<file path="config.mk">
export PLATFORM = ihp-sg13g2
export DESIGN_NAME = mem_arbiter
export DESIGN_NICKNAME = d
export VERILOG_FILES = /design/src/rtl/mem_arbiter_pkg.sv /design/src/rtl/rr_arb2.sv /design/src/rtl/mem_arbiter.sv
export SDC_FILE = /design/constraint.sdc
export NUM_CORES = 1
export LEC_CHECK = 0
export ABC_AREA = 0
export BUFFER_PORTS_ARGS = -buffer_cell sg13g2_buf_2
export CAP_MARGIN = 20
export CORE_AREA = 24 24 198 201
export CTS_CLUSTER_DIAMETER = 30
export CTS_CLUSTER_SIZE = 6
export DETAILED_ROUTE_END_ITERATION = 16
export DIE_AREA = 0 0 222 225
export GPL_TIMING_DRIVEN = 0
export MAX_ROUTING_LAYER = Metal4
export PLACE_DENSITY = 0.85
export SETUP_SLACK_MARGIN = 0.3
export SLEW_MARGIN = 10
export SYNTH_ARGS = -nofsm -noshare
export SYNTH_HDL_FRONTEND = slang
export SYNTH_SLANG_ARGS = --single-unit
</file>
<file path="constraint.sdc">
create_clock -name clk -period 1.8 [get_ports clk]
set_input_delay 0.09 -clock clk [delete_from_list [all_inputs] [get_ports clk]]
set_output_delay 0.09 -clock clk [all_outputs]
set_load 0.05 [all_outputs]
</file>
<file path="src/rtl/mem_arbiter_pkg.sv">
// -----------------------------------------------------------------------------
// mem_arbiter_pkg
// Shared definitions for the two-requester memory arbiter:
//   DEF_ADDR_W / DEF_DATA_W : default address / data widths
//   arb_state_t             : arbiter FSM state encoding
// -----------------------------------------------------------------------------
package mem_arbiter_pkg;

    localparam int DEF_ADDR_W = 32;
    localparam int DEF_DATA_W = 32;

    typedef enum logic [1:0] {
        IDLE   = 2'd0,
        ACCESS = 2'd1,
        RESP   = 2'd2
    } arb_state_t;

endpackage : mem_arbiter_pkg

</file>
<file path="src/rtl/rr_arb2.sv">
// -----------------------------------------------------------------------------
// rr_arb2
// Combinational two-way round-robin pick.
// Ports:
//   i_req[1:0] : request vector (bit n = requester n)
//   i_last     : requester granted most recently
//   o_valid    : at least one request present
//   o_winner   : index of the selected requester (meaningful when o_valid)
// -----------------------------------------------------------------------------
module rr_arb2 (
    input  logic [1:0] i_req,
    input  logic       i_last,
    output logic       o_valid,
    output logic       o_winner
);

    always_comb begin
        o_valid  = |i_req;
        o_winner = 1'b0;
        case (i_req)
            2'b01:   o_winner = 1'b0;
            2'b10:   o_winner = 1'b1;
            // Contention: the requester that did not win last time goes first.
            2'b11:   o_winner = ~i_last;
            default: o_winner = 1'b0;
        endcase
    end

endmodule : rr_arb2

</file>
<file path="src/rtl/mem_arbiter.sv">
// -----------------------------------------------------------------------------
// mem_arbiter
// Arbitrates two requesters onto one single-ported memory with exactly one
// access in flight. A winner is chosen in IDLE, its request is issued to the
// memory for one cycle (ACCESS, with a one-cycle gnt pulse), and reads take one
// more cycle (RESP) to capture mem_rdata into that requester's rdata register,
// signalled by a one-cycle rvalid pulse.
// Ports:
//   clk, resetn                 : clock, synchronous active-low reset
//   req0/1, we0/1               : request and write flag per requester
//   addr0/1, wdata0/1           : address and write data per requester
//   gnt0/1                      : access accepted and issued (1-cycle pulse)
//   rvalid0/1, rdata0/1         : read result pulse and registered read data
//   mem_addr, mem_wdata, mem_we : shared memory request
//   mem_rdata                   : memory read data, valid one cycle after address
// -----------------------------------------------------------------------------
module mem_arbiter
    import mem_arbiter_pkg::*;
#(
    parameter int ADDR_W = DEF_ADDR_W,
    parameter int DATA_W = DEF_DATA_W
) (
    input  logic              clk,
    input  logic              resetn,
    input  logic              req0,
    input  logic              req1,
    input  logic              we0,
    input  logic              we1,
    input  logic [ADDR_W-1:0] addr0,
    input  logic [ADDR_W-1:0] addr1,
    input  logic [DATA_W-1:0] wdata0,
    input  logic [DATA_W-1:0] wdata1,
    output logic              gnt0,
    output logic              gnt1,
    output logic              rvalid0,
    output logic              rvalid1,
    output logic [DATA_W-1:0] rdata0,
    output logic [DATA_W-1:0] rdata1,
    output logic [ADDR_W-1:0] mem_addr,
    output logic [DATA_W-1:0] mem_wdata,
    output logic              mem_we,
    input  logic [DATA_W-1:0] mem_rdata
);

    arb_state_t        r_state,     w_state_next;
    logic              r_last,      w_last_next;
    logic              r_winner,    w_winner_next;
    logic              r_is_write,  w_is_write_next;
    logic [1:0]        r_gnt,       w_gnt_next;
    logic [1:0]        r_rvalid,    w_rvalid_next;
    logic [DATA_W-1:0] r_rdata0,    w_rdata0_next;
    logic [DATA_W-1:0] r_rdata1,    w_rdata1_next;
    logic [ADDR_W-1:0] r_mem_addr,  w_mem_addr_next;
    logic [DATA_W-1:0] r_mem_wdata, w_mem_wdata_next;
    logic              r_mem_we,    w_mem_we_next;

    logic              w_arb_valid;
    logic              w_arb_winner;

    rr_arb2 u_rr_arb2 (
        .i_req    ({req1, req0}),
        .i_last   (r_last),
        .o_valid  (w_arb_valid),
        .o_winner (w_arb_winner)
    );

    always_ff @(posedge clk) begin
        if (!resetn) begin
            r_state     <= IDLE;
            r_last      <= 1'b1;    // requester 0 wins the first tie
            r_winner    <= 1'b0;
            r_is_write  <= 1'b0;
            r_gnt       <= 2'b00;
            r_rvalid    <= 2'b00;
            r_rdata0    <= '0;
            r_rdata1    <= '0;
            r_mem_addr  <= '0;
            r_mem_wdata <= '0;
            r_mem_we    <= 1'b0;
        end else begin
            r_state     <= w_state_next;
            r_last      <= w_last_next;
            r_winner    <= w_winner_next;
            r_is_write  <= w_is_write_next;
            r_gnt       <= w_gnt_next;
            r_rvalid    <= w_rvalid_next;
            r_rdata0    <= w_rdata0_next;
            r_rdata1    <= w_rdata1_next;
            r_mem_addr  <= w_mem_addr_next;
            r_mem_wdata <= w_mem_wdata_next;
            r_mem_we    <= w_mem_we_next;
        end
    end

    // gnt, mem_we and rvalid are registered pulses: they default to 0 and are
    // only set on the transition into the cycle where they must be visible.
    always_comb begin
        w_state_next     = r_state;
        w_last_next      = r_last;
        w_winner_next    = r_winner;
        w_is_write_next  = r_is_write;
        w_gnt_next       = 2'b00;
        w_rvalid_next    = 2'b00;
        w_rdata0_next    = r_rdata0;
        w_rdata1_next    = r_rdata1;
        w_mem_addr_next  = r_mem_addr;
        w_mem_wdata_next = r_mem_wdata;
        w_mem_we_next    = 1'b0;

        case (r_state)
            IDLE: begin
                if (w_arb_valid) begin
                    w_winner_next    = w_arb_winner;
                    w_last_next      = w_arb_winner;
                    w_is_write_next  = w_arb_winner ? we1 : we0;
                    w_mem_addr_next  = w_arb_winner ? addr1 : addr0;
                    w_mem_wdata_next = w_arb_winner ? wdata1 : wdata0;
                    w_mem_we_next    = w_arb_winner ? we1 : we0;
                    w_gnt_next       = w_arb_winner ? 2'b10 : 2'b01;
                    w_state_next     = ACCESS;
                end
            end
            ACCESS: begin
                w_state_next = r_is_write ? IDLE : RESP;
            end
            RESP: begin
                // mem_rdata is valid now, one cycle after the address was issued.
                if (r_winner) begin
                    w_rdata1_next = mem_rdata;
                    w_rvalid_next = 2'b10;
                end else begin
                    w_rdata0_next = mem_rdata;
                    w_rvalid_next = 2'b01;
                end
                w_state_next = IDLE;
            end
            default: begin
                w_state_next = IDLE;
            end
        endcase
    end

    assign gnt0      = r_gnt[0];
    assign gnt1      = r_gnt[1];
    assign rvalid0   = r_rvalid[0];
    assign rvalid1   = r_rvalid[1];
    assign rdata0    = r_rdata0;
    assign rdata1    = r_rdata1;
    assign mem_addr  = r_mem_addr;
    assign mem_wdata = r_mem_wdata;
    assign mem_we    = r_mem_we;

endmodule : mem_arbiter

</file>
==> flow_summary.toml, run 1 <==
[logic_synthesis]
syn_area_per_cell_um2 = 17.1
seq_area_frac_synth = 0.502
ys_types = 27
synthFlopType = "dfrbpq_1"
synth_area_um2 = 13500
yosys.area_share.xor_xnor = 0
ys_ff_latch = 138
ys_warn_count = 1
syn_inst = 787
synth.area.mux_share = 0
synth_comb_area_leader = "compound AO/OA/AOI/OAI gates"
synth-simple-area-share = 0.118
synth_compound_area_frac = 0.252

[power]
pwr_density_cell_nw_per_um2 = 472
power.leakage_nw = 770
vdd_ir_drop_max_mv = 13.0

[worst_setup_path]
cp_slowest_stage_delay_ps = 250
crit_family = "buffers and inverters"
arrival_ps = 1610
crit_type = "reg2reg"
worst-path-buf-inv = 5
worst-path-max-fanout = 8
crit_path_start_kind = "flip-flop"
crit_slowest_cell = "dfrbpq_1"
worstPathCellList = "or2_1 > buf_2 > buf_8 > buf_2 > buf_8 > buf_1 > a221oi_1 > a221oi_1"
crit_required_ps = 2010
endpoint_kind = "flip-flop"

[global_route]
grt_pass1_vias = 8959
antenna_found_initial = 0
globalRoute.totalOverflow = 0
grt_usage = 0.172
grt_max_degree = 17
grt_pass1_wl_mm = 69.6

[die]
io-pin-count = 299
die_x_um = 222
dieArea_um2 = 50000
rows = 46
core_um2 = 30200
initial_core_util = 0.445
tapCellCount = 0
die_h_um = 225

[clock_network]
clk_pin_slew_ps = 20
cts_buffer_depth = 3
numCtsBuffers = 49
cts_root_buffer = "buf_8"
cts_htree_levels = 5
cts_tree = "built"
clkLatencyLatePin_ps = 370
cts.sinks = 138

[status]
violations = "max-fanout violations"
outcome = "complete, but fails checks"

[drt]
dr.pass1.iters = 4
drt-metal2-wl_mm = 24.1
wl_metal3_mm = 20.4
vias = 9005
drc = 0
wirelength_mm = 48.1
route.metal4.wl_mm = 3.61
routedWlPerCell_um = 32.7
drt_iter0_markers = 777
antenna_left = 0
vias_per_cell = 6.12
highest_layer = "Metal4"

[sta]
fin_skew_ps = 8.59
setup_viol = 0
fin_setup_tns_ps = 0
drv_fanout = 1
report.final.slew_viol_count = 0
rsz0062_at_grt = "no"
max_freq_mhz = 716
tightest_slew_ps = 236
final.min_clock_period_ps = 1400
slew_headroom = 0.906
hold_viol_final = 0
fin_crit_sh = 0.776

[flow_run]
drv_cap = 0

[place]
placed_cells = 1312
placed_area_um2 = 17800
numPortBuffers = 297
gp_congestion = 0.757
dp_hpwl_mm = 35.3

[finish]
antenna_cells = 0
post-route-util = 0.695
final_cell_mix = "buf_2, dfrbpq_1, tiehi, a221oi_1, buf_1"
drive_gt1_frac = 0.288
areaGrowthSynthToFinish_pct = 56.1
final_net_count = 1630
fin_cells = 1472
final_common_cell = "buf_2"
final_cell_area_um2 = 21000

[hold_path]
hp-class = "in2reg"
## kinds of logic after synthesis
group | count (synthesis)
flops | 138
simple gates | 180
other cells | 1
buf+inv | 172
compound gates | 296
## synthesized netlist by cell type (all sizes together), types with 2 or more instances
cell | count | area, um2
buf | 101 | 1310
and2 | 66 | 599
a221oi | 130 | 1890
inv | 71 | 394
nor2b | 2 | 18.1
a21oi | 67 | 608
dfrbpq | 138 | 6760
nand3 | 65 | 590
nor2 | 4 | 36.3
nand3b | 2 | 25.4
o21ai | 99 | 898
nand2b | 2 | 23.6
nand2 | 35 | 258
## layout make-up
type                    instances  area, um2
tie cells                     138       1000
repair buffers                489       5000
fillers                      1348       9210
clock inverters                10       54.4
inverters                      71        394
flip-flops and latches        138       6760
clock buffers                  49       1500
multi-input cells             476       4980
plain buffers                 101       1310
## final timing paths
path,from,end,slack [ps],depth (start not counted)
worst min-delay path,req0,r_last,30,3
worst max register to register,r_state[0],mem_addr[0],400,8
worst min register to register,r_is_write,r_state[1],260,1
worst max-delay path,r_state[0],mem_addr[0],400,8
## worst register-to-register path: stages, from the launching register on
cell and delay [ps]:
dfrbpq_1 250, or2_1 110, buf_2 90, buf_8 80, buf_2 160, buf_8 120
buf_1 170, a221oi_1 100, a221oi_1 180
## layer usage
layer | track usage | vias to the layer above
Metal1 | - | 4220
Metal2 | 0.316 | 4220
Metal3 | 0.187 | 565
Metal4 | 0.00981 | 0
Metal5 | - | -
## per-stage QoR
step                      setup slack, ps  power [mW]  hold WS [ps]
after floorplan                       912        5.42           155
after CTS                             305        9.89          22.7
final                                 403        9.92          33.3
after detailed placement              280        5.98           237
after global placement                769        5.87           233
after global routing                  317        10.2          28.9
## what timing repair did
item	CTS	global route
setup buffers	0	0
gates resized for setup	1	5
endpoints found under the hold margin	134	0
hold buffers	99	0
setup endpoints to repair	12	78
pin swaps	0	0
## report_power, final
part           switching [mW]  internal (mW)
Combinational           0.978          0.664
Clock                    1.15           2.65
Sequential             0.0735           4.41
Total                    2.20           7.72
## flip-flops by register name, summed over array words and instances (netlist names)
| register | count |
|---|---|
| r_winner | 1 |
| r_state | 2 |
| rdata0 | 32 |
| rdata1 | 32 |
| mem_addr | 32 |
| r_is_write | 1 |
| mem_wdata | 32 |
| r_rvalid | 2 |
| r_last | 1 |
| mem_we | 1 |
| r_gnt | 2 |
No activity file was read; power rests on OpenSTA's default activity.
==> inputs of run 2 (changes only) <==
ABC_AREA = 1   (was 0)
CORE_AREA = 24 24 197 200   (was 24 24 198 201)
DIE_AREA = 0 0 221 224   (was 0 0 222 225)
clock period = 1.3 ns   (was 1.8 ns; I/O delays follow)
==> run 2 against run 1 <==
Against the previous run: the run still ends with max-fanout violations unresolved; cell count rose by 14%; setup slack worse by 270 ps; utilization rose by 11 points; fmax grew 20%; critical path type unchanged.
==> flow_summary.toml, run 2 <==
[status]
outcome = "complete, but fails checks"
violations = "max-fanout violations"

[worst_setup_path]
crit_slowest_cell = "dfrbpq_2"
endpoint_kind = "flip-flop"
crit_family = "buffers and inverters"
crit_path_start_kind = "flip-flop"
path_depth = 9
cp_slowest_stage_delay_ps = 190
crit_type = "reg2reg"
crit_required_ps = 1530
arrival_ps = 1400
worstPathCellList = "nor2_2 > o21ai_1 > buf_2 > buf_4 > buf_8 > buf_8 > nand2_1 > nand2_1 > nor2_1"
worst-path-max-fanout = 8
worst-path-buf-inv = 4
rr_worst_depth = 9
r2r_setup_slack_ps = 140

[drt]
vias = 10100
drc = 0
routedWlPerCell_um = 34.6
drt_iter0_markers = 956
wirelength_mm = 58.1
vias_per_cell = 5.98
route.metal4.wl_mm = 8.68
wl_metal3_mm = 22.2
antenna_left = 0
dr.pass1.iters = 5
drt-metal2-wl_mm = 27.3

[power]
power.leakage_nw = 649
pwr_density_cell_nw_per_um2 = 632
vdd_ir_drop_max_mv = 10.2
p_total_mw = 15.0

[logic_synthesis]
seq_area_frac_synth = 0.512
ys_ff_latch = 138
yosysMostFrequentCell = "nand2_1"
synth_area_leaders = "dfrbpq_1, nand2_1, nor2_1, nand3_1, nor2b_1"
syn_inst = 942
synthFlopType = "dfrbpq_1"
yosys.area.top_type = "dfrbpq_1"
synth_commonest_cells = "nand2_1, nor2_1, dfrbpq_1, inv_1, nand3_1"
ys_warn_count = 1
syn_area_per_cell_um2 = 14.0
synth.top_cell.area_share = 0.512
synth_area_um2 = 13200
ys_types = 20

[sta]
tightest_slew_ps = 273
fin_crit_sh = 0.895
rsz0062_at_grt = "yes"
fin_setup_tns_ps = 0
drv_fanout = 1
hold_viol_final = 0
max_freq_mhz = 859
setup_viol = 0
report.final.slew_viol_count = 0
final.min_clock_period_ps = 1160
slew_headroom = 0.891
fin_skew_ps = 10.2

[die]
die_h_um = 224
io-pin-count = 299
die_x_um = 221
initial_core_util = 0.449
dieArea_um2 = 49500
tapCellCount = 0
rows = 45
core_um2 = 29400

[global_route]
grt_usage = 0.193
grt_pass1_vias = 9379
grt_pass1_wl_mm = 76.5
antenna_found_initial = 0
grt_max_degree = 17
globalRoute.totalOverflow = 0

[finish]
fillCellCount = 969
final_cell_mix = "buf_2, nand2_1, dlygate4sd3_1, nor2_1, tiehi"
register_area_um2 = 6770
antenna_cells = 0
final_net_count = 1840
multi_input_area_um2 = 6010
drive_gt1_frac = 0.395
areaGrowthSynthToFinish_pct = 79.5
final_common_cell = "buf_2"

[clock_network]
numCtsBuffers = 49
clk_pin_slew_ps = 30
cts_tree = "built"
clkLatencyLatePin_ps = 370
cts_htree_levels = 5
cts_root_buffer = "buf_8"
cts.sinks = 138
cts_buffer_depth = 3

[hold_path]
holdPathStages = 4
hp-class = "in2reg"

[place]
numPortBuffers = 296
dp_hpwl_mm = 30.9
gp_congestion = 0.766

[flow_run]
drv_cap = 0
[run 2: changes by cell type in the layout (fill, tap and decap cells not counted), sizes merged, moves of 2 or more]
cell,before,now
nand2,35,265
and2,66,0
nand2b,2,0
nand3b,2,0
nor2,4,200
o21ai,99,1
nor2b,2,64
inv,81,83
nor3,1,65
buf,540,497
nand3,65,68
a21oi,67,1
dlygate4sd3,99,161
a221oi,130,0
[run 2: where the power goes]
part           total [mW]  switching [mW]  internal (mW)
logic                3.28            1.83           1.45
clock network        5.39            1.72           3.67
registers            6.29           0.134           6.16
[run 2: through the flow]
stage	util	area [um2]	worst slack, ps	hold WS (ps)	std cells
floorplan	-	14200	415	170	1079
global placement	0.574	16900	243	251	1375
detailed placement	0.589	17300	-336	260	1436
CTS	0.768	22600	254	0.408	1671
global route	0.806	23700	73.2	4.44	1682
finish	0.806	23700	136	4.60	1682
[run 2: worst register-to-register path, stage by stage, from the launching register on]
cell      delay (ps)
dfrbpq_2         190
nor2_2           110
o21ai_1           90
buf_2            110
buf_4            100
buf_8             90
buf_8             90
nand2_1           50
nand2_1          110
nor2_1           100
[run 2: layout make-up]
type | instances | area share
Sequential cell | 138 | 0.286
Tie cell | 138 | 0.0423
Multi-Input combinational cell | 665 | 0.254
Buffer | 65 | 0.0477
Clock inverter | 10 | 0.00230
Inverter | 73 | 0.0175
Timing Repair Buffer | 544 | 0.287
Clock buffer | 49 | 0.0635
[run 2: cell families after synthesis]
family	share of synthesized area
flip-flops	0.512
other	0.000550
AO/OA/AOI/OAI	0.00137
AND/OR/NAND/NOR	0.394
buffers and inverters	0.0916
[run 2: worst paths after layout]
kind / from / to
worst max-delay path: r_state[1] / mem_addr[10]
worst min-delay path: resetn / mem_addr[31]
worst max register to register: r_state[1] / mem_addr[10]
worst min register to register: r_is_write / r_state[1]
[run 2: layer usage]
layer / track usage / vias to the layer above / part of all wire
Metal3: 0.193 / 977 / 0.38
Metal5: - / - / 0
Metal1: - / 4331 / -
Metal2: 0.354 / 4751 / 0.47
Metal4: 0.0337 / 0 / 0.15
[run 2: what timing repair did]
action,in CTS,in global routing
gates resized for setup,158,203
hold endpoints to repair,128,1
pin swaps,34,35
setup buffers,16,10
cloned,0,0
hold buffers,160,1
endpoints found under the setup margin,123,122
==> inputs of run 3 (changes only) <==
HOLD_SLACK_MARGIN = 0.1   (was not set)
==> run 3 against run 2 <==
Against the previous run: the run still ends with max-fanout violations unresolved; count of clock-buffer cells in the layout unchanged; highest routed layer unchanged; sequential share of layout area fell by 0.34 points; design area grew 1.2%; largest cell class unchanged; wire length rose by 1.7%; flip-flop and latch count did not move.
==> flow_summary.toml, run 3 (synthesized netlist as in run 2, its figures left out) <==
[finish]
final_net_count = 1850
areaGrowthSynthToFinish_pct = 81.6
final_cell_mix = "buf_2, dlygate4sd3_1, nand2_1, nor2_1, tiehi"
drive_gt1_frac = 0.405
multi_input_area_um2 = 6100
antenna_cells = 0
register_area_um2 = 6770
fillCellCount = 917
final_common_cell = "buf_2"
final_cell_area_um2 = 24000

[sta]
slew_headroom = 0.892
rsz0062_at_grt = "yes"
fin_crit_sh = 0.917
fin_setup_tns_ps = 0
report.final.slew_viol_count = 0
final.min_clock_period_ps = 1190
max_freq_mhz = 839
drv_fanout = 1
tightest_slew_ps = 272
setup_ws_ps = 108
setup_viol = 0
hold_viol_final = 0
fin_skew_ps = 15.5

[hold_path]
hp-class = "in2reg"
holdPathStages = 6
hold_start = "req1"

[drt]
drt-metal2-wl_mm = 27.9
highest_layer = "Metal4"
vias = 10100
wirelength_mm = 59.1
wl_metal3_mm = 22.5
routedWlPerCell_um = 34.9
route.metal4.wl_mm = 8.73
drt_iter0_markers = 1267
drc = 0
dr.pass1.iters = 5
vias_per_cell = 5.98
antenna_left = 0

[worst_setup_path]
r2r_setup_slack_ps = 110
path_depth = 9
arrival_ps = 1410
rr_worst_depth = 9
r2r_end = "mem_wdata[18]"
worst-path-buf-inv = 4
crit_family = "simple AND/OR/NAND/NOR gates"
reg2reg_from = "r_state[1]"
cp-startpoint = "r_state[1]"
crit_required_ps = 1520
worst-path-max-fanout = 8
crit_type = "reg2reg"
critPathCapture = "mem_wdata[18]"
cp_slowest_stage_delay_ps = 190
crit_path_start_kind = "flip-flop"
endpoint_kind = "flip-flop"
worstPathCellList = "nor2_2 > o21ai_1 > buf_2 > buf_4 > buf_4 > buf_8 > nand2_1 > nand2_1 > nor2_1"
crit_slowest_cell = "dfrbpq_2"

[place]
numPortBuffers = 296
dp_hpwl_mm = 30.9
gp_congestion = 0.766
place_ws_ps = -336
placed_area_um2 = 17300

[power]
power.leakage_nw = 645
vdd_ir_drop_max_mv = 23.9
pwr_density_cell_nw_per_um2 = 627

[global_route]
grt_usage = 0.196
grt_pass1_vias = 9492
globalRoute.totalOverflow = 0
grt_pass1_wl_mm = 77.6
grt_max_degree = 17
antenna_found_initial = 0

[flow_run]
drv_cap = 0

[die]
core_um2 = 29400
dieArea_um2 = 49500
io-pin-count = 299
initial_core_util = 0.449
die_x_um = 221
die_h_um = 224
tapCellCount = 0
rows = 45

[clock_network]
clkLatencyLatePin_ps = 380
cts_htree_levels = 5
cts_root_buffer = "buf_8"
cts.sinks = 138
cts_buffer_depth = 3
cts_tree = "built"
clk_pin_slew_ps = 40
numCtsBuffers = 49

[status]
violations = "max-fanout violations"
outcome = "complete, but fails checks"
[run 3: cell types whose count changed in the layout (fill, tap and decap cells not counted), moves of 5 or more]
cell | before | now
nand2_1 | 161 | 147
buf_8 | 72 | 77
dlygate4sd3_1 | 161 | 169
nand2_2 | 104 | 118
[run 3: worst reg2reg max path: cells and delay by family, from the launching register on]
kind            cells  stage delay, ps
simple gates        4             390
buf+inv             4             390
flops               1             190
compound gates      1              80
[run 3: what timing repair did]
item                                   4_1_cts  5_1_grt
setup endpoints to repair                  123      122
endpoints found under the hold margin      133        0
hold buffers                               169        0
pin swaps                                   34       52
resized for setup                          158      229
cloned                                       0        0
setup buffers                               16       12
[run 3: through the flow]
stage,hold slack [ps],total power [mW],cells,utilization
finish,151,15.0,1692,0.815
floorplan,170,7.61,1079,-
global route,157,15.4,1692,0.815
global placement,251,8.25,1375,0.574
CTS,118,14.3,1680,0.773
detailed placement,260,8.36,1436,0.589
[run 3: layout make-up]
class,count,share of cell area
clock inverters,10,0.00227
inverters,73,0.0173
plain buffers,65,0.0470
tie cells,138,0.0418
repair buffers,554,0.292
clock buffers,49,0.0628
multi-input cells,665,0.255
flip-flops and latches,138,0.282
[run 3: worst min path at each step]
stage	end	slack, ps
after floorplan	rdata0[4]	170
after global placement	rdata0[8]	250
after detailed placement	rdata0[20]	260
after CTS	mem_wdata[10]	120
after global routing	mem_wdata[3]	160
final	mem_wdata[31]	150
[run 3: per-layer routing]
metal	vias to the layer above	GRT usage
Metal5	-	-
Metal1	4353	-
Metal4	0	0.0327
Metal2	4775	0.361
Metal3	986	0.194
[run 3: power breakdown]
group	total, mW	internal [mW]	switching (mW)
Combinational	3.34	1.49	1.85
Clock	5.39	3.67	1.72
Sequential	6.29	6.16	0.135
Total	15.0	11.3	3.71
